Note: the PDK is modified. The flow below ran on IHP SG13G2 with a modified .lib file, in which the cells' delays, pin capacitances and power were randomly rescaled. The results are therefore not those of the original IHP SG13G2. The other PDK files (.lef, .gds, wire RC) are unchanged.

--- src/rtl/alu_cmd_scheduler.sv ---
// Two-requester command scheduler in front of a registered multi-unit ALU.
// Round-robin grant, one command in flight, result held until the consumer takes it.
module alu_cmd_scheduler #(
  parameter int In_out  = 16,
  parameter int ALU_LAT = 1
) (
  input  logic              CLK,
  input  logic              RST,
  input  logic              REQ0_VALID,
  input  logic [In_out-1:0] REQ0_A,
  input  logic [In_out-1:0] REQ0_B,
  input  logic [3:0]        REQ0_FUN,
  output logic              REQ0_READY,
  input  logic              REQ1_VALID,
  input  logic [In_out-1:0] REQ1_A,
  input  logic [In_out-1:0] REQ1_B,
  input  logic [3:0]        REQ1_FUN,
  output logic              REQ1_READY,
  output logic [In_out-1:0] ALU_A,
  output logic [In_out-1:0] ALU_B,
  output logic [3:0]        ALU_FUN,
  output logic              Arith_Enable,
  output logic              Logic_Enable,
  output logic              CMP_Enable,
  output logic              Shift_Enable,
  input  logic [In_out-1:0] ALU_OUT,
  input  logic              ALU_Flag,
  output logic              RSP_VALID,
  output logic              RSP_ID,
  output logic [In_out-1:0] RSP_DATA,
  output logic              RSP_FLAG,
  input  logic              RSP_READY,
  output logic              BUSY
);

  typedef enum logic [1:0] {
    IDLE  = 2'd0,
    ISSUE = 2'd1,
    WAIT  = 2'd2,
    RESP  = 2'd3
  } state_t;

  localparam logic [2:0] LAT_C = 3'(ALU_LAT);

  state_t            state_r;
  state_t            state_nxt_s;
  logic [2:0]        cnt_r;
  logic              last_grant_r;
  logic              grant0_s;
  logic              grant1_s;
  logic              accept_s;
  logic [In_out-1:0] alu_a_r;
  logic [In_out-1:0] alu_b_r;
  logic [3:0]        alu_fun_r;
  logic [3:0]        unit_en_r;
  logic              rsp_valid_r;
  logic              rsp_id_r;
  logic              rsp_flag_r;
  logic [In_out-1:0] rsp_data_r;

  // One-hot unit select {Arith, Logic, CMP, Shift} from the function group bits
  function automatic logic [3:0] unit_sel(input logic [3:0] fun);
    logic [3:0] sel;
    case (fun[3:2])
      2'b00:   sel = 4'b1000;
      2'b01:   sel = 4'b0100;
      2'b10:   sel = 4'b0010;
      default: sel = 4'b0001;
    endcase
    return sel;
  endfunction

  // Round-robin grant; reset masks the grant so READY is low while RST is high
  always_comb begin
    grant0_s = 1'b0;
    grant1_s = 1'b0;
    if ((state_r == IDLE) && !RST) begin
      if (REQ0_VALID && (!REQ1_VALID || last_grant_r)) begin
        grant0_s = 1'b1;
      end else if (REQ1_VALID) begin
        grant1_s = 1'b1;
      end else begin
        grant0_s = 1'b0;
      end
    end else begin
      grant1_s = 1'b0;
    end
  end

  assign accept_s = grant0_s | grant1_s;

  // State register
  always_ff @(posedge CLK or posedge RST) begin
    if (RST) begin
      state_r <= IDLE;
    end else begin
      state_r <= state_nxt_s;
    end
  end

  // Next-state logic
  always_comb begin
    state_nxt_s = state_r;
    case (state_r)
      IDLE:    state_nxt_s = accept_s ? ISSUE : IDLE;
      ISSUE:   state_nxt_s = WAIT;
      WAIT:    state_nxt_s = (cnt_r == 3'd1) ? RESP : WAIT;
      RESP:    state_nxt_s = RSP_READY ? IDLE : RESP;
      default: state_nxt_s = IDLE;
    endcase
  end

  // FSM outputs: handshake readies and busy indication
  always_comb begin
    REQ0_READY = grant0_s;
    REQ1_READY = grant1_s;
    if (state_r != IDLE) begin
      BUSY = 1'b1;
    end else begin
      BUSY = 1'b0;
    end
  end

  // Captured command; operands are cleared once the result has been sampled
  always_ff @(posedge CLK or posedge RST) begin
    if (RST) begin
      alu_a_r   <= '0;
      alu_b_r   <= '0;
      alu_fun_r <= 4'd0;
      unit_en_r <= 4'd0;
      rsp_id_r  <= 1'b0;
    end else if (accept_s) begin
      alu_a_r   <= grant1_s ? REQ1_A   : REQ0_A;
      alu_b_r   <= grant1_s ? REQ1_B   : REQ0_B;
      alu_fun_r <= grant1_s ? REQ1_FUN : REQ0_FUN;
      unit_en_r <= unit_sel(grant1_s ? REQ1_FUN : REQ0_FUN);
      rsp_id_r  <= grant1_s;
    end else if (state_r == ISSUE) begin
      unit_en_r <= 4'd0;
    end else if ((state_r == WAIT) && (cnt_r == 3'd1)) begin
      alu_a_r   <= '0;
      alu_b_r   <= '0;
      alu_fun_r <= 4'd0;
    end else begin
      unit_en_r <= unit_en_r;
    end
  end

  // ALU latency down-counter
  always_ff @(posedge CLK or posedge RST) begin
    if (RST) begin
      cnt_r <= 3'd0;
    end else if (state_r == ISSUE) begin
      cnt_r <= LAT_C;
    end else if (state_r == WAIT) begin
      cnt_r <= cnt_r - 3'd1;
    end else begin
      cnt_r <= cnt_r;
    end
  end

  // Response capture and consumer handshake
  always_ff @(posedge CLK or posedge RST) begin
    if (RST) begin
      rsp_valid_r <= 1'b0;
      rsp_data_r  <= '0;
      rsp_flag_r  <= 1'b0;
    end else if ((state_r == WAIT) && (cnt_r == 3'd1)) begin
      rsp_valid_r <= 1'b1;
      rsp_data_r  <= ALU_OUT;
      rsp_flag_r  <= ALU_Flag;
    end else if ((state_r == RESP) && RSP_READY) begin
      rsp_valid_r <= 1'b0;
    end else begin
      rsp_valid_r <= rsp_valid_r;
    end
  end

  // Fairness pointer; reset to 1 so requester 0 wins the first tie
  always_ff @(posedge CLK or posedge RST) begin
    if (RST) begin
      last_grant_r <= 1'b1;
    end else if ((state_r == RESP) && RSP_READY) begin
      last_grant_r <= rsp_id_r;
    end else begin
      last_grant_r <= last_grant_r;
    end
  end

  assign ALU_A        = alu_a_r;
  assign ALU_B        = alu_b_r;
  assign ALU_FUN      = alu_fun_r;
  assign Arith_Enable = unit_en_r[3];
  assign Logic_Enable = unit_en_r[2];
  assign CMP_Enable   = unit_en_r[1];
  assign Shift_Enable = unit_en_r[0];
  assign RSP_VALID    = rsp_valid_r;
  assign RSP_ID       = rsp_id_r;
  assign RSP_DATA     = rsp_data_r;
  assign RSP_FLAG     = rsp_flag_r;

endmodule

--- config.mk ---
export PLATFORM = ihp-sg13g2
export DESIGN_NAME = alu_cmd_scheduler
export DESIGN_NICKNAME = d
export VERILOG_FILES = /design/src/rtl/alu_cmd_scheduler.sv
export SDC_FILE = /design/constraint.sdc
export NUM_CORES = 1
export LEC_CHECK = 0
export BUFFER_PORTS_ARGS = -buffer_cell sg13g2_buf_2
export CORE_ASPECT_RATIO = 1.4
export CORE_MARGIN = 20
export CORE_UTILIZATION = 35
export DETAILED_ROUTE_END_ITERATION = 16
export LIB_FILES = /design/modified/sg13g2_stdcell_typ_1p20V_25C.lib
export PLACE_DENSITY = 0.65
export SLEW_MARGIN = 25
export SYNTH_ARGS = -nofsm -noshare
export SYNTH_HDL_FRONTEND = slang
export SYNTH_SLANG_ARGS = --single-unit
export TNS_END_PERCENT = 10
--- constraint.sdc ---
create_clock -name CLK -period 3 [get_ports CLK]
set_input_delay 0.3 -clock CLK [delete_from_list [all_inputs] [get_ports CLK]]
set_output_delay 0.3 -clock CLK [all_outputs]
set_load 0.05 [all_outputs]
--- ihp-sg13g2_excerpts/config.mk ---
# From ihp-sg13g2/config.mk (excerpt)
# A value set with ?= is a default, which the design's own settings replace.
export DONT_USE_CELLS += \
sg13g2_lgcp_1 \
sg13g2_sighold \
sg13g2_slgcp_1 \
sg13g2_dfrbp_2
export IO_PLACER_V ?= Metal2
export IO_PLACER_H ?= Metal3
export CORE_MARGIN ?= 17.5
export PLACE_DENSITY ?= 0.65
export MIN_ROUTING_LAYER    ?= Metal2
export MAX_ROUTING_LAYER    ?= Metal5
--- ihp-sg13g2_excerpts/tech.lef ---
# From ihp-sg13g2/lef/sg13g2_tech.lef (excerpt)
LAYER Metal1
  TYPE ROUTING ;
  DIRECTION HORIZONTAL ;
  PITCH 0.42 ;
  WIDTH 0.16 ;
END Metal1
LAYER Metal2
  TYPE ROUTING ;
  DIRECTION VERTICAL ;
  PITCH 0.48 ;
  WIDTH 0.20 ;
END Metal2
LAYER Metal3
  TYPE ROUTING ;
  DIRECTION HORIZONTAL ;
  PITCH 0.42 ;
  WIDTH 0.20 ;
END Metal3
LAYER Metal4
  TYPE ROUTING ;
  DIRECTION VERTICAL ;
  PITCH 0.48 ;
  WIDTH 0.20 ;
END Metal4
LAYER Metal5
  TYPE ROUTING ;
  DIRECTION HORIZONTAL ;
  PITCH 0.42 ;
  WIDTH 0.20 ;
END Metal5
# From ihp-sg13g2/lef/sg13g2_stdcell.lef (excerpt)
SITE CoreSite
  CLASS CORE ;
  SIZE 0.48 BY 3.78 ;
END CoreSite
--- ihp-sg13g2_excerpts/setRC.tcl ---
# From ihp-sg13g2/setRC.tcl (excerpt)
# kohm/um and pF/um, for estimates until the routed wires are extracted.
set_layer_rc -layer Metal2 -resistance 2.53519E-03 -capacitance 1.69121E-04
set_layer_rc -layer Metal3 -resistance 1.54329E-03 -capacitance 1.82832E-04
set_layer_rc -layer Metal4 -resistance 6.31424E-04 -capacitance 1.66454E-04
set_layer_rc -layer Metal5 -resistance 6.84051E-04 -capacitance 8.57431E-05
set_wire_rc -signal -resistance 2.07259E-03 -capacitance 1.73072E-04
set_wire_rc -clock -resistance 2.48603E-03 -capacitance 1.44812E-04
--- ihp-sg13g2_excerpts/modified/cells.lib ---
/* Modified .lib (not the original IHP SG13G2 values) */
/* An excerpt, not the whole library; the values are the modified ones that the flow read. It holds,
   for a selection of cell families, the type with the most instances after synthesis of the first
   run. Some cells of the worst setup path after layout of the first run are included. Delay tables
   are given for some arcs of that path, cut to the rows and columns near its slews and loads. The
   other tables are samples, cut to their first index points. Other cells, attributes and tables are
   omitted. */
/* /design/modified/sg13g2_stdcell_typ_1p20V_25C.lib (modified) */
library (sg13g2_stdcell_typ_1p20V_25C) {
  delay_model : table_lookup;
  capacitive_load_unit (1,pf);
  leakage_power_unit : "1pW";
  time_unit : "1ns";
  voltage_unit : "1V";
  input_threshold_pct_fall : 50;
  input_threshold_pct_rise : 50;
  nom_voltage : 1.2;
  output_threshold_pct_fall : 50;
  output_threshold_pct_rise : 50;
  slew_lower_threshold_pct_fall : 20;
  slew_lower_threshold_pct_rise : 20;
  slew_upper_threshold_pct_fall : 80;
  slew_upper_threshold_pct_rise : 80;
  power_lut_template (POWER_7x7ds1) {
    variable_1 : input_transition_time;
    variable_2 : total_output_net_capacitance;
  }
  lu_table_template (TIMING_DELAY_7x7ds1) {
    variable_1 : input_net_transition;
    variable_2 : total_output_net_capacitance;
  }
  power_lut_template (passive_POWER_7x1ds1) {
    variable_1 : input_transition_time;
  }
  cell (sg13g2_a22oi_1) {
    area : 10.8486;
    cell_leakage_power : 148.586;
    pin (Y) {
      direction : "output";
      function : "!((A1*A2)+(B1*B2))";
      timing () {
        related_pin : "A1";
        timing_sense : negative_unate;
        timing_type : combinational;
        cell_rise (TIMING_DELAY_7x7ds1) {
          index_1 ("0.0186, 0.0966, 0.174");
          index_2 ("0.001, 0.0234");
          values ( \
            "0.102202, 0.350689", \
            "0.155033, 0.413638", \
            "0.186449, 0.466034" \
          );
        }
      }
      internal_power () {
        related_pin : "B2";
        rise_power (POWER_7x7ds1) {
          index_1 ("0.0186, 0.0966");
          index_2 ("0.001, 0.0234");
          values ( \
            "0.00447898, 0.00490192", \
            "0.00402063, 0.00451054" \
          );
        }
      }
    }
    pin (A1) {
      direction : "input";
      capacitance : 0.00363122;
      rise_capacitance : 0.00360427;
      fall_capacitance : 0.00365818;
    }
    pin (A2) {
      direction : "input";
      capacitance : 0.00362196;
      rise_capacitance : 0.00368206;
      fall_capacitance : 0.00356187;
    }
    pin (B1) {
      direction : "input";
      capacitance : 0.00355431;
      rise_capacitance : 0.00371481;
      fall_capacitance : 0.00339382;
    }
    pin (B2) {
      direction : "input";
      capacitance : 0.00352801;
      rise_capacitance : 0.00360218;
      fall_capacitance : 0.00345384;
    }
  }
  cell (sg13g2_and2_1) {
    area : 9.072;
    cell_leakage_power : 134.858;
    pin (X) {
      direction : "output";
      function : "(A*B)";
      timing () {
        related_pin : "A";
        timing_sense : positive_unate;
        timing_type : combinational;
        cell_rise (TIMING_DELAY_7x7ds1) {
          index_1 ("0.0186, 0.0966, 0.174");
          index_2 ("0.001, 0.0234");
          values ( \
            "0.114032, 0.232341", \
            "0.169398, 0.289381", \
            "0.205731, 0.327135" \
          );
        }
      }
    }
    pin (A) {
      direction : "input";
      capacitance : 0.00391554;
      rise_capacitance : 0.00391833;
      fall_capacitance : 0.00391274;
    }
    pin (B) {
      direction : "input";
      capacitance : 0.00390562;
      rise_capacitance : 0.00398783;
      fall_capacitance : 0.00382342;
    }
  }
  cell (sg13g2_buf_4) {
    area : 14.5152;
    cell_leakage_power : 263.136;
    pin (X) {
      direction : "output";
      function : "A";
      timing () {
        related_pin : "A";
        timing_sense : positive_unate;
        timing_type : combinational;
        cell_rise (TIMING_DELAY_7x7ds1) {
          index_1 ("0.0966, 0.174");
          index_2 ("0.001, 0.0936");
          values ( \
            "0.231878, 0.390069", \
            "0.292662, 0.455948" \
          );
        }
      }
    }
    pin (A) {
      direction : "input";
      capacitance : 0.00455364;
      rise_capacitance : 0.00474682;
      fall_capacitance : 0.00436049;
    }
  }
  cell (sg13g2_dfrbpq_1) {
    area : 48.9888;
    cell_leakage_power : 326.73;
    pin (Q) {
      direction : "output";
      function : "IQ";
      timing () {
        related_pin : "CLK";
        timing_sense : non_unate;
        timing_type : rising_edge;
        cell_fall (TIMING_DELAY_7x7ds1) {
          index_1 ("0.0186, 0.0966, 0.174");
          index_2 ("0.001, 0.0234, 0.039, 0.0648");
          values ( \
            "0.22217, 0.30113, 0.350973, 0.433237", \
            "0.276327, 0.355468, 0.405508, 0.487729", \
            "0.312735, 0.391834, 0.441819, 0.524015" \
          );
        }
      }
    }
    pin (CLK) {
      direction : "input";
      capacitance : 0.00365598;
      rise_capacitance : 0.00391954;
      fall_capacitance : 0.00334848;
      internal_power () {
        rise_power (passive_POWER_7x1ds1) {
          index_1 ("0.0186, 0.0966, 0.174");
          values ( \
            "0.0167911, 0.016204, 0.0162441" \
          );
        }
      }
    }
    pin (D) {
      direction : "input";
      capacitance : 0.0018739;
      rise_capacitance : 0.00186058;
      fall_capacitance : 0.00188723;
    }
    pin (RESET_B) {
      direction : "input";
      capacitance : 0.00671439;
      rise_capacitance : 0.0067275;
      fall_capacitance : 0.00670346;
    }
    ff (IQ,IQN) {
      clear : "RESET_B'";
      clocked_on : "CLK";
      next_state : "D";
    }
  }
  cell (sg13g2_inv_1) {
    area : 5.4432;
    cell_leakage_power : 44.7323;
    pin (Y) {
      direction : "output";
      function : "!(A)";
    }
    pin (A) {
      direction : "input";
      capacitance : 0.00407178;
      rise_capacitance : 0.00414526;
      fall_capacitance : 0.00399831;
    }
  }
  cell (sg13g2_inv_8) {
    area : 18.144;
    pin (Y) {
      direction : "output";
      function : "!(A)";
      timing () {
        related_pin : "A";
        timing_sense : negative_unate;
        timing_type : combinational;
        cell_rise (TIMING_DELAY_7x7ds1) {
          index_1 ("0.3294, 0.6408");
          index_2 ("0.001, 0.1872");
          values ( \
            "0.0741372, 0.35685", \
            "0.0878899, 0.482882" \
          );
        }
      }
    }
    pin (A) {
      direction : "input";
      capacitance : 0.03188;
      rise_capacitance : 0.03245;
      fall_capacitance : 0.03131;
    }
  }
  cell (sg13g2_mux2_1) {
    area : 18.144;
    cell_leakage_power : 152.73;
    pin (X) {
      direction : "output";
      function : "(!S*A0)+(S*A1)";
      timing () {
        related_pin : "A0";
        timing_sense : positive_unate;
        timing_type : combinational;
        cell_rise (TIMING_DELAY_7x7ds1) {
          index_1 ("0.0186, 0.0966, 0.174");
          index_2 ("0.001, 0.0234, 0.039");
          values ( \
            "0.138417, 0.262146, 0.339918", \
            "0.200638, 0.32495, 0.402891", \
            "0.242979, 0.368855, 0.447047" \
          );
        }
      }
    }
    pin (A0) {
      direction : "input";
      capacitance : 0.00330885;
      rise_capacitance : 0.00335938;
      fall_capacitance : 0.00325832;
    }
    pin (A1) {
      direction : "input";
      capacitance : 0.00343269;
      rise_capacitance : 0.00348301;
      fall_capacitance : 0.00338236;
    }
    pin (S) {
      direction : "input";
      capacitance : 0.00600987;
      rise_capacitance : 0.00606494;
      fall_capacitance : 0.0059548;
    }
  }
  cell (sg13g2_nand3_1) {
    area : 9.072;
    cell_leakage_power : 88.9285;
    pin (Y) {
      direction : "output";
      function : "!(A*B*C)";
      timing () {
        related_pin : "C";
        timing_sense : negative_unate;
        timing_type : combinational;
        cell_fall (TIMING_DELAY_7x7ds1) {
          index_1 ("0.0966, 0.174, 0.3294");
          index_2 ("0.039, 0.0648");
          values ( \
            "0.380629, 0.565355", \
            "0.41381, 0.598946", \
            "0.474649, 0.663792" \
          );
        }
      }
    }
    pin (A) {
      direction : "input";
      capacitance : 0.0037437;
      rise_capacitance : 0.00379046;
      fall_capacitance : 0.00369694;
    }
    pin (B) {
      direction : "input";
      capacitance : 0.00391234;
      rise_capacitance : 0.00404938;
      fall_capacitance : 0.00377529;
    }
    pin (C) {
      direction : "input";
      capacitance : 0.00387292;
      rise_capacitance : 0.00403033;
      fall_capacitance : 0.00371552;
    }
  }
  cell (sg13g2_nor2b_1) {
    area : 9.072;
    cell_leakage_power : 112.022;
    pin (Y) {
      direction : "output";
      function : "!(A+!B_N)";
    }
    pin (A) {
      direction : "input";
      capacitance : 0.00295271;
      rise_capacitance : 0.00302735;
      fall_capacitance : 0.00287808;
    }
    pin (B_N) {
      direction : "input";
      capacitance : 0.00228859;
      rise_capacitance : 0.00231909;
      fall_capacitance : 0.0022581;
    }
  }
  cell (sg13g2_nor3_2) {
    area : 16.3296;
    pin (Y) {
      direction : "output";
      function : "!(A+B+C)";
      timing () {
        related_pin : "A";
        timing_sense : negative_unate;
        timing_type : combinational;
        cell_rise (TIMING_DELAY_7x7ds1) {
          index_1 ("0.0966, 0.174");
          index_2 ("0.001, 0.0468");
          values ( \
            "0.104379, 0.332058", \
            "0.120753, 0.355969" \
          );
        }
      }
    }
    pin (A) {
      direction : "input";
      capacitance : 0.00581729;
      rise_capacitance : 0.00575085;
      fall_capacitance : 0.00588372;
    }
    pin (B) {
      direction : "input";
      capacitance : 0.00580932;
      rise_capacitance : 0.00580765;
      fall_capacitance : 0.00581097;
    }
    pin (C) {
      direction : "input";
      capacitance : 0.00562757;
      rise_capacitance : 0.00580058;
      fall_capacitance : 0.00545455;
    }
  }
  cell (sg13g2_o21ai_1) {
    area : 9.072;
    cell_leakage_power : 115.242;
    pin (Y) {
      direction : "output";
      function : "!((A1+A2)*B1)";
      timing () {
        related_pin : "A1";
        timing_sense : negative_unate;
        timing_type : combinational;
        cell_rise (TIMING_DELAY_7x7ds1) {
          index_1 ("0.0186, 0.0966, 0.174");
          index_2 ("0.001, 0.0234, 0.039");
          values ( \
            "0.0888992, 0.297424, 0.440209", \
            "0.126813, 0.340523, 0.483684", \
            "0.151466, 0.377407, 0.521093" \
          );
        }
      }
      internal_power () {
        related_pin : "B1";
        rise_power (POWER_7x7ds1) {
          index_1 ("0.0186, 0.0966, 0.174");
          index_2 ("0.001, 0.0234, 0.039");
          values ( \
            "0.0029517, 0.0038468, 0.00383351", \
            "0.00268439, 0.00343542, 0.00350335", \
            "0.00294282, 0.0031833, 0.00342096" \
          );
        }
      }
    }
    pin (A1) {
      direction : "input";
      capacitance : 0.00475389;
      rise_capacitance : 0.00488449;
      fall_capacitance : 0.00462328;
    }
    pin (A2) {
      direction : "input";
      capacitance : 0.00471025;
      rise_capacitance : 0.00497383;
      fall_capacitance : 0.00444666;
    }
    pin (B1) {
      direction : "input";
      capacitance : 0.00452558;
      rise_capacitance : 0.00465246;
      fall_capacitance : 0.00439869;
    }
  }
  cell (sg13g2_or4_1) {
    area : 14.5152;
    cell_leakage_power : 76.9476;
    pin (X) {
      direction : "output";
      function : "(A+B+C+D)";
      timing () {
        related_pin : "A";
        timing_sense : positive_unate;
        timing_type : combinational;
        cell_rise (TIMING_DELAY_7x7ds1) {
          index_1 ("0.0186, 0.0966, 0.174");
          index_2 ("0.001, 0.0234");
          values ( \
            "0.108756, 0.220878", \
            "0.178114, 0.28999", \
            "0.226042, 0.339906" \
          );
        }
      }
    }
    pin (A) {
      direction : "input";
      capacitance : 0.00357123;
      rise_capacitance : 0.00358941;
      fall_capacitance : 0.00355306;
    }
    pin (B) {
      direction : "input";
      capacitance : 0.00344607;
      rise_capacitance : 0.00349451;
      fall_capacitance : 0.00339764;
    }
    pin (C) {
      direction : "input";
      capacitance : 0.00340086;
      rise_capacitance : 0.00347121;
      fall_capacitance : 0.00333052;
    }
    pin (D) {
      direction : "input";
      capacitance : 0.00328756;
      rise_capacitance : 0.00343147;
      fall_capacitance : 0.00314365;
    }
  }
}
The following results are with the modified .lib, not the original.
Cells and area after synthesis of the first run, for the excerpt's cell types
- instances and area (library cell ; count ; total area (um2)):
    dfrbpq_1 ; 65 ; 3184.3
    o21ai_1 ; 41 ; 372.0
    inv_1 ; 39 ; 212.3
    a22oi_1 ; 36 ; 390.5
    mux2_1 ; 19 ; 344.7
    nand3_1 ; 7 ; 63.5
    buf_4 ; 5 ; 72.6
    nor2b_1 ; 3 ; 27.2
    and2_1 ; 2 ; 18.1
    inv_8 ; 1 ; 18.1
    nor3_2 ; 1 ; 16.3
    or4_1 ; 1 ; 14.5
    other types (13) ; 41 ; 591.5
    all cells ; 261 ; 5325.7

Slew, load and delay along the final worst setup path of the first run
Loads are pin plus wire capacitance. Wire resistance can move a delay away from a plain table lookup.
- path kind: register to output
- launch clock arrival: 0.7411 ns
- arc by arc (library cell ; timing arc ; edge in and out ; input wire delay (ns) ; input slew (ns) ; fanout ; load capacitance (pF) ; cell delay (ns)):
    dfrbpq_1 ; CLK to Q ; rise to fall ; 0.0000 ; 0.0784 ; 6 ; 0.0292 ; 0.3612
    nor3_2 ; A to Y ; fall to rise ; 0.0001 ; 0.1367 ; 3 ; 0.0179 ; 0.1983
    nand3_1 ; C to Y ; rise to fall ; 0.0003 ; 0.1645 ; 3 ; 0.0405 ; 0.4198
    inv_8 ; A to Y ; fall to rise ; 0.0008 ; 0.4165 ; 8 ; 0.0409 ; 0.1451
    buf_2 ; A to X ; rise to rise ; 0.0004 ; 0.1331 ; 5 ; 0.0302 ; 0.3102
    buf_4 ; A to X ; rise to rise ; 0.0009 ; 0.1506 ; 1 ; 0.0536 ; 0.3657
- arrival: 2.5445 ns
- data required time: 2.7000 ns
- setup slack: 0.1555 ns

The following results are with the modified .lib, not the original.
==> results of run 1 <==
[placed cells by master (no fill, tap or decap), types with 7 or more instances in the layout]
| cell type | n |
|---|---|
| nand3_1 | 7 |
| a22oi_1 | 36 |
| buf_16 | 16 |
| inv_1 | 53 |
| buf_2 | 162 |
| o21ai_1 | 41 |
| buf_1 | 22 |
| dfrbpq_1 | 65 |
| dlygate4sd3_1 | 88 |
| mux2_1 | 19 |
[synth_stat cells, drive strengths merged]
cell type  number  area [um^2]
or4             1        14.52
o21ai          41        372.0
nand3b          6        76.20
buf            17        382.8
nand2           6        43.55
a22oi          36        390.5
nor2            1        7.258
dfrbpq         65         3184
nor3            3        34.47
mux2           19        344.7
nand3           7        63.50
nand4           4        43.55
inv            41        241.3
and2            2        18.14
or2             1        9.072
nor2b           3        27.22
nand2b          4        36.29
a21oi           4        36.29
[layout make-up]
cell class,count,area share (%)
flip-flops and latches,65,35.53
clock inverters,15,0.9109
clock buffers,17,8.360
repair buffers,279,35.55
inverters,41,2.713
multi-input cells,138,16.94
[registers in the layout (all words and copies together), names as in the netlist]
signal / cells
RSP_ID: 1
cnt_r: 3
RSP_FLAG: 1
unit_en_r: 4
RSP_DATA: 16
ALU_FUN: 4
state_r: 2
RSP_VALID: 1
ALU_A: 16
ALU_B: 16
last_grant_r: 1
[cells by family after synthesis]
family,Yosys count,share of synthesized area (%)
mux,19,6.473
simple gates,38,7.018
flops,65,59.79
buf+inv,58,11.72
compound gates,81,15.00
[where the power goes]
group / switching, uW / internal, uW
sequential: 160 / 2580
combinational: 1040 / 727
clock: 392 / 1070
total: 1590 / 4370
[metal layers]
metal	track usage (%)	up-vias	share of wire, %
Metal5	0	-	0
Metal2	22.86	1377	56
Metal4	0.2122	0	4.4
Metal1	-	1541	-
Metal3	11.19	119	39
[worst reg2reg max path, stage by stage, from the launching register on]
cell and delay [ns]:
dfrbpq_1 0.36, nor3_2 0.20, nand3_1 0.42, inv_8 0.15, buf_4 0.32, a22oi_1 0.21
dlygate4sd3_1 0.92, o21ai_1 0.07
[per-stage QoR]
| stage | hold slack (ns) | power, uW | std cells | setup TNS [ns] | util, % |
|---|---|---|---|---|---|
| finish | 0.01393 | 5959 | 555 | 0 | 61.81 |
| global placement | 0.4136 | 4425 | 431 | 0 | 45.75 |
| floorplan | 0.4162 | 4052 | 261 | 0 | - |
| detailed placement | 0.4232 | 4447 | 431 | 0 | 45.75 |
| global route | -0.002885 | 6160 | 555 | -0.02377 | 61.81 |
| CTS | 0.001650 | 5989 | 555 | 0 | 61.77 |
[how the worst min path moves through the flow]
| stage | end | cells past startpoint |
|---|---|---|
| floorplan | last_grant_r$_DFFE_PP1P_ | 2 |
| global placement | RSP_VALID$_DFFE_PP0P_ | 2 |
| detailed placement | RSP_VALID$_DFFE_PP0P_ | 2 |
| CTS | ALU_A[14]$_DFFE_PP0P_ | 3 |
| global route | ALU_A[1]$_DFFE_PP0P_ | 3 |
| finish | ALU_A[1]$_DFFE_PP0P_ | 3 |
[repair_timing]
item	in CTS	in global routing
hold buffers	91	0
setup buffers	1	1
pin swaps	1	1
resized for setup	0	6
setup endpoints to repair	1	8
endpoints found under the hold margin	56	0
==> summary.md, run 1 <==
| Metric | Value |
|---|---|
| Vias in the first global route | just over 3,000 |
| Leakage | between 0.4 and 0.5 uW |
| Die area | around 27,000 um^2 |
| Critical R2R Launch | state_r[0]$_DFF_PP0_ |
| Vias per cell | ~5.5 |
| Die Y | approximately 190 um |
| Drt first-iter violations | 199 |
| HPWL Detailed | around 11,000 um |
| Crit path DAT | roughly 2.5 ns |
| Critical Path Stages | 5 |
| Largest net degree at the start of global routing | 17 |
| Initial antenna violation count | 0 |
| Pwr dens | about 660 nW/um^2 |
| ANT nets after route | 0 |
| RePlAce Congestion | about 0.61 |
| Seq/Total Area, Yosys | 59.79% |
| Crit. Startpoint | state_r[0]$_DFF_PP0_ |
| DR vias | 3,037 |
| Critical Path End | REQ1_READY |
| Metal3 WL | 6192 um |
| R2R depth | 7 |
| Cell Area, Synth | 5327 um^2 |
| CTS root buf | buf_8 |
| Initial Utilization | a little under two fifths |
| Mapped Nets | 355 |
| RSZ-0062 raised after global routing | true |
| Worst setup EP type | primary output |
| WL/cell | 28.53 um |
| Post-Syn Area per Cell | between 20 and 25 um^2 |
| Nets | around 640 |
| Final Cell Area | between 8000 and 9000 um^2 |
| Worst-path clk slew | around 0.080 ns |
| Netlist cell types | 25 |
| Number of remaining DRC errors | 0 |
| CP top delay family | buffers and inverters |
| CP startpoint kind | flop |
| Tap Count | 0 |
| Metal2 wire length | roughly 8900 um |
| Min-Delay Startpoint | REQ1_A[1] |
| Depth of the CTS H-tree | 4 |
| R2r endpoint | ALU_A[12]$_DFFE_PP0P_ |
| Minimum clock period | 2.845 ns |
| Post-route worst setup slack | 0.1555 ns |
| Area growth, synth to finish | 68.26% |
| Core ar. | between 10,000 and 15,000 um^2 |
| First-pass GRT wire length | around 23,000 um |
| Core Rows | 37 |
| Pre-antenna DRT Iters | 4 |
| Drt total wl | roughly 16,000 um |
| Synthesized instance count | around 260 |
| Max cap viols | 0 |
| Tcrit/Tclk final | 94.82% |
| Die width | 144.3 um |
| Metal4 Routed Length | 700 um |
| Warnings, synthesis | 1 |
| Worst-Margin Slew | ~0.6 ns |
| Buf+Inv Stages, Crit Path | 3 |
| Fillcell total | around 700 |
| Worst vdd ir | 4529 uV |
| Status | finished with violations |
| CTS tree | built |
| R2R Setup Slk | between 0.15 and 0.2 ns |
| Max Fanout on Critical Path | 8 |
| Crit path cell chain | nor3_2, nand3_1, inv_8, buf_2, buf_4 |
| Hold Violations, Final | 0 |
| Clock Latency Late Sink | 0.74 ns |
| Final setup viols | 0 |
| Ports | between 150 and 200 |
| Slowest stage cell, crit path | nand3_1 |
| Failing checks | max-fanout violations |
| Multi-input gate area in the final layout | ~1500 um^2 |
| Fraction of layout cells with a size suffix above 1 | roughly 34% |
| Synthesis-stage register bit count | 65 |
| Max-fanout violation count | 1 |
| Slowest stage delay, CP | between 0.4 and 0.5 ns |
| PortBufs | approximately 160 |
| WS Path Type | flop to primary output |
| Max Slew Vio Count | 0 |
| FF/Latch Area | roughly 3200 um^2 |
| N_diodes | 0 |
| Post-place setup slack | around 0.37 ns |
| TritonCTS buffer count | 17 |
| Max Root-Sink Buffers | 2 |
| Max Freq | between 0.3 and 0.4 GHz |
| Grt ovf | 0 |
| Rel. slew slack | about three quarters |
| Global router's overall resource usage | between 8 and 9% |
| Min-Delay Path Class | input port to flop |
| Area after DPL | 6633 um^2 |
| Clk_skew | between 0.005 and 0.006 ns |
| Clock sinks | 65 |
| Critical path required time | about 2.7 ns |
No activity file was read; power rests on OpenSTA's default activity.
==> run 2: changes to the inputs <==
--- a/config.mk
+++ b/config.mk
@@ -8,10 +8,10 @@
 export BUFFER_PORTS_ARGS = -buffer_cell sg13g2_buf_2
 export CORE_ASPECT_RATIO = 1.4
 export CORE_MARGIN = 20
-export CORE_UTILIZATION = 35
+export CORE_UTILIZATION = 43
 export DETAILED_ROUTE_END_ITERATION = 16
 export LIB_FILES = /design/modified/sg13g2_stdcell_typ_1p20V_25C.lib
-export PLACE_DENSITY = 0.65
+export PLACE_DENSITY = 0.78
 export SLEW_MARGIN = 25
 export SYNTH_ARGS = -nofsm -noshare
 export SYNTH_HDL_FRONTEND = slang
The following results are with the modified .lib, not the original.
==> summary.md, run 2 (synthesized netlist as in run 1, its figures left out) <==
| Metric | Value |
|---|---|
| DR vias | 3,164 (+4.2%) |
| Ports | 156 (unchanged) |
| WL/cell | 28.85 um (+1.1%) |
| Drt first-iter violations | 177 (-11%) |
| WS Path Type | input port to flop |
| Worst-path clk slew | 0.09 ns (about the same) |
| HPWL Detailed | 10,620 um (-3.7%) |
| Max Slew Vio Count | 0 (unchanged) |
| Die area | 23,020 um^2 (-14%) |
| Hold depth | 5 (+2) |
| Worst vdd ir | 6072 uV (+34%) |
| Post-place setup slack | 0.3419 ns (-0.02488 ns) |
| Max Freq | 0.3420 GHz (-2.7%) |
| Number of remaining DRC errors | 0 (unchanged) |
| Core Rows | 34 (-8.1%) |
| Hold Violations, Final | 0 (unchanged) |
| Minimum clock period | 2.924 ns (+0.07914 ns) |
| Fillcell total | 475 (-33%) |
| Commonest non-fill, non-tap cell in the layout | buf_2 |
| Failing checks | max-fanout violations |
| Hold WS | 0.2225 ns (+0.2086 ns) |
| Pre-antenna DRT Iters | 4 (unchanged) |
| Fraction of layout cells with a size suffix above 1 | 33.04% (-0.84 points) |
| Min-Delay Path Class | input port to flop |
| Final setup viols | 0 (unchanged) |
| DP Cell Count | 433 (+0.46%) |
| Die Y | 171.7 um (-7.7%) |
| PortBufs | 155 (unchanged) |
| Max cap viols | 0 (unchanged) |
| CTS tree | built |
| Largest net degree at the start of global routing | 17 (unchanged) |
| ANT nets after route | 0 (unchanged) |
| RePlAce Congestion | 0.5844 (-3.5%) |
| Leakage | 0.2876 uW (-34%) |
| Clk_skew | 0.004990 ns (-0.0008217 ns) |
| Die width | 134.1 um (-7.1%) |
| Rel. slew slack | 76.24% (+0.25 points) |
| Initial Utilization | 44.28% (+7.5 points) |
| Most frequent cells in the layout | buf_2, dlygate4sd3_1, dfrbpq_1 |
| Core Util, Final | 72.61% (+11 points) |
| Area growth, synth to finish | 63.96% |
| Drt total wl | 16,240 um (+2.6%) |
| Clock sinks | 65 (unchanged) |
| Critical path required time | 3.63 ns (+0.93 ns) |
| Worst-Margin Slew | 0.5957 ns (-0.006330 ns) |
| Max Fanout on Critical Path | 8 (unchanged) |
| CTS root buf | buf_4 |
| TritonCTS buffer count | 17 (unchanged) |
| Global router's overall resource usage | 9.780% (+1.6 points) |
| First-pass GRT wire length | 23,520 um (+0.34%) |
| Vias per cell | 5.620 (+2.7%) |
| Worst setup EP type | flop |
| R2R depth | 7 (unchanged) |
| RSZ-0062 raised after global routing | true |
| CP startpoint kind | input port |
| Initial antenna violation count | 0 (unchanged) |
| Tcrit/Tclk final | 97.45% (+2.6 points) |
| Setup TNS | 0 ns (unchanged) |
| Depth of the CTS H-tree | 4 (unchanged) |
| Nets | 644 (+1.3%) |
| Vias in the first global route | 3,039 (-1.9%) |
| Post-Layout Cell Count | 563 (+1.4%) |
| Post-route worst setup slack | 0.07636 ns (-0.07914 ns) |
| N_diodes | 0 (unchanged) |
| Tap Count | 0 (unchanged) |
| Clock Latency Late Sink | 0.84 ns (+0.10 ns) |
| Crit path DAT | 3.56 ns (+1.02 ns) |
| Grt ovf | 0 (unchanged) |
| Status | finished with violations |
| Max Root-Sink Buffers | 2 (unchanged) |
| Core ar. | 12,030 um^2 (-17%) |
| Max-fanout violation count | 1 (unchanged) |
| Pwr dens | 616.2 nW/um^2 (-7.3%) |
run 2: cell types whose count changed in the layout (fill, tap and decap cells not counted):
cell / previous run / this run
buf_4: 3 / 2
buf_16: 16 / 0
dlygate4sd2_1: 2 / 1
buf_2: 162 / 160
dlygate4sd3_1: 88 / 95
buf_1: 22 / 26
buf_8: 3 / 20
run 2: timing repair:
item / CTS / global route
setup buffers: 1 / 1
hold buffers: 96 / 0
endpoints found under the hold margin: 61 / 0
pin swaps: 2 / 1
setup endpoints to repair: 2 / 7
gates resized for setup: 4 / 4
run 2: layout make-up:
cell class	count	area [um^2]	share of cell area, %
inverters	41	243.1	2.784
repair buffers	287	3315	37.95
clock inverters	15	81.65	0.9348
flip-flops and latches	65	3184	36.46
multi-input cells	138	1519	17.39
clock buffers	17	391.9	4.487
run 2: report_power, final:
part,switching [uW],total (uW),internal (uW)
sequential,168,2740,2570
clock,301,852,551
combinational,1050,1790,743
run 2: path summary, 6_finish.rpt:
path | startpoint | slack, ns | end
min in group asynchronous | RST | 0.88 | state_r[1]$_DFF_PP0_
max in group asynchronous | RST | 1.09 | RSP_DATA[5]$_DFFE_PP0P_
setup / recovery | RST | 0.08 | ALU_A[14]$_DFFE_PP0P_
hold / removal | REQ0_VALID | 0.22 | ALU_FUN[3]$_DFFE_PP0P_
hold reg to reg | RSP_VALID$_DFFE_PP0P_ | 0.45 | RSP_VALID$_DFFE_PP0P_
setup reg to reg | state_r[0]$_DFF_PP0_ | 0.11 | ALU_A[14]$_DFFE_PP0P_
run 2: critical path, cell delays in order:
cell,delay [ns]
dlygate4sd3_1,0.77
buf_2,0.25
nor3_2,0.14
nand3_1,0.42
inv_8,0.18
buf_2,0.34
a22oi_1,0.20
dlygate4sd3_1,0.88
o21ai_1,0.08
run 2: metrics by stage:
step	area (um^2)	total power [uW]
6_report	8735	5383
3_3_place_gp	6633	4395
4_1_cts	8704	5371
2_1_floorplan	5329	4052
5_1_grt	8735	5553
3_5_place_dp	6633	4428
run 2: routing by layer:
layer	routed length, um	GRT usage, %
Metal5	9	0
Metal4	1125	0.1879
Metal3	5923	12.15
Metal2	9184	29.09
==> run 3: changes to the inputs <==
--- a/config.mk
+++ b/config.mk
@@ -8,10 +8,11 @@
 export BUFFER_PORTS_ARGS = -buffer_cell sg13g2_buf_2
 export CORE_ASPECT_RATIO = 1.4
 export CORE_MARGIN = 20
-export CORE_UTILIZATION = 43
+export CORE_UTILIZATION = 44
+export CTS_BUF_LIST = sg13g2_buf_8
 export DETAILED_ROUTE_END_ITERATION = 16
 export LIB_FILES = /design/modified/sg13g2_stdcell_typ_1p20V_25C.lib
-export PLACE_DENSITY = 0.78
+export PLACE_DENSITY = 0.8
 export SLEW_MARGIN = 25
 export SYNTH_ARGS = -nofsm -noshare
 export SYNTH_HDL_FRONTEND = slang
The following results are with the modified .lib, not the original.
==> summary.md, run 3 (synthesized netlist as in run 1, its figures left out) <==
| Metric | Value |
|---|---|
| Pwr dens | 731.0 nW/um^2 (+19%) |
| Status | finished with violations |
| Number of remaining DRC errors | 0 (unchanged) |
| Die area | 22,630 um^2 (-1.7%) |
| Worst setup EP type | primary output |
| Grt ovf | 0 (unchanged) |
| Minimum clock period | 2.851 ns (-0.07265 ns) |
| RSZ-0062 raised after global routing | false |
| Die width | 133.0 um (-0.80%) |
| Hold Violations, Final | 0 (unchanged) |
| Initial Utilization | 46.10% (+1.8 points) |
| Critical R2R Launch | state_r[0]$_DFF_PP0_ |
| Worst vdd ir | 5464 uV (-10%) |
| Drt first-iter violations | 115 (-35%) |
| CTS tree | built |
| Setup bufs post-CTS | 1 (unchanged) |
| Max Root-Sink Buffers | 2 (unchanged) |
| Max-fanout violation count | 1 (unchanged) |
| Die Y | 170.2 um (-0.88%) |
| TritonCTS buffer count | 17 (unchanged) |
| Worst-Margin Slew | 0.5247 ns (-0.07100 ns) |
| Vias in the first global route | 2,657 (-13%) |
| Fraction of layout cells with a size suffix above 1 | 38.63% (+5.6 points) |
| Clock Latency Late Sink | 0.56 ns (-0.28 ns) |
| Depth of the CTS H-tree | 4 (unchanged) |
| Max Slew Vio Count | 0 (unchanged) |
| CP top delay family | buffers and inverters |
| Slowest stage delay, CP | 0.47 ns (-0.41 ns) |
| Crit path DAT | 2.55 ns (-1.01 ns) |
| Slowest stage cell, crit path | buf_2 |
| Setup TNS | 0 ns (unchanged) |
| Leakage | 0.3248 uW (+13%) |
| PortBufs | 155 (unchanged) |
| Max Fanout on Critical Path | 7 (-1) |
| Failing checks | max-fanout violations |
| Area growth, synth to finish | 33.41% |
| N_diodes | 0 (unchanged) |
| Clk_skew | 0.005694 ns (+0.0007039 ns) |
| Crit. Startpoint | state_r[0]$_DFF_PP0_ |
| Min-Delay Startpoint | RSP_READY |
| DR vias | 2,528 (-20%) |
| Worst-path clk slew | 0.07 ns (-0.02 ns) |
| Comb pwr share | 31.3% (-2.0 points) |
| Overall power | 5195 uW (-3.5%) |
| Sw Share | 28.02% (-0.19 points) |
| HPWL Detailed | 10,550 um (-0.63%) |
| Largest net degree at the start of global routing | 17 (unchanged) |
| Global router's overall resource usage | 7.718% (-2.1 points) |
| Clk pwr share | 16.1% (+0.3 points) |
| WS Path Type | flop to primary output |
| Crit path cell chain | nor3_2, nand3_1, inv_8, buf_1, buf_2 |
| Commonest non-fill, non-tap cell in the layout | buf_2 |
| Clock sinks | 65 (unchanged) |
| Vias per cell | 5.425 (-3.5%) |
| Rel. slew slack | 79.08% (+2.8 points) |
| ANT nets after route | 0 (unchanged) |
| RePlAce Congestion | 0.6165 (+5.5%) |
| Initial antenna violation count | 0 (unchanged) |
| Sequential power share | 52.7% (+1.8 points) |
| Max Freq | 0.3508 GHz (+2.5%) |
| Buf+Inv Stages, Crit Path | 3 (-2) |
| Max cap viols | 0 (unchanged) |
| Tcrit/Tclk final | 95.03% (-2.4 points) |
| Hold buffer count at CTS | 0 (-100%) |
| Tap Count | 0 (unchanged) |
| WL/cell | 27.02 um (-6.3%) |
| Most frequent cells in the layout | buf_2, dfrbpq_1, inv_1 |
| Pre-antenna DRT Iters | 4 (unchanged) |
| Ports | 156 (unchanged) |
| Drt total wl | 12,590 um (-22%) |
| Switching power total | 1456 uW (-4.1%) |
| CTS root buf | buf_8 |
| CP startpoint kind | flop |
| Final setup viols | 0 (unchanged) |
| Core ar. | 11,560 um^2 (-3.9%) |
| Internal power | 3739 uW (-3.2%) |
| Min-Delay Path Class | input port to flop |
| Nets | 547 (-15%) |
| First-pass GRT wire length | 18,480 um (-21%) |
| Hold WS | 0.08301 ns (-0.1395 ns) |
| Critical path required time | 2.70 ns (-0.93 ns) |
| Core Rows | 33 (-2.9%) |
| Core Util, Final | 61.50% (-11 points) |
| # resized after CTS | 0 (-4) |
-- run 3: changes by cell type in the layout (fill, tap and decap cells not counted), sizes merged --
cell         change
buf              -1
dlygate4sd3     -95
dlygate4sd2      -1
-- run 3: power by group through the flow --
stage / logic, uW / registers (uW) / clock network [uW]
floorplan: 740 / 3310 / 0
global placement: 1610 / 2770 / 0
detailed placement: 1640 / 2780 / 0
CTS: 1640 / 2740 / 850
global route: 1710 / 2770 / 886
finish: 1620 / 2740 / 835
-- run 3: through the flow --
stage                     instance area (um^2)  instances  setup slack (ns)
after floorplan                           5329        261             1.036
after global placement                    6617        433            0.4625
after detailed placement                  6617        433            0.3421
after CTS                                 7107        466            0.1339
after global routing                      7107        466          0.001203
final                                     7107        466            0.1490
-- run 3: worst register-to-register path: cells and delay by family, from the launching register on --
family / cells / stage delay [ns]
AO/OA/AOI/OAI: 2 / 0.42
buffers and inverters: 3 / 0.87
flip-flops: 1 / 0.36
AND/OR/NAND/NOR: 2 / 0.64
-- run 3: cell type report --
class | count | area [um^2]
fill | 610 | 4449
sequential | 65 | 3184
timing repair buffer | 190 | 1678
multi-input combinational | 138 | 1519
clock buffer | 17 | 401.0
inverter | 41 | 243.1
clock inverter | 15 | 81.65
-- run 3: routing by layer --
| metal | wire (um) | global-route usage, % | share of wire [%] | vias to the layer above |
|---|---|---|---|---|
| Metal4 | 245 | 0 | 1.9 | 0 |
| Metal5 | 0 | 0 | 0 | - |
| Metal2 | 6776 | 19.69 | 54 | 1121 |
| Metal3 | 5571 | 12.13 | 44 | 46 |
| Metal1 | - | - | - | 1361 |
-- run 3: path summary, 6_finish.rpt --
| path | to | slack (ns) | cells after the start |
|---|---|---|---|
| max | REQ1_READY | 0.15 | 5 |
| min | state_r[0]$_DFF_PP0_ | 0.08 | 3 |
| max reg2reg | ALU_B[8]$_DFFE_PP0P_ | 0.50 | 7 |
| min reg2reg | RSP_VALID$_DFFE_PP0P_ | 0.44 | 2 |
| max in group asynchronous | ALU_B[13]$_DFFE_PP0P_ | 1.62 | 4 |
| min in group asynchronous | ALU_A[14]$_DFFE_PP0P_ | 0.29 | 2 |
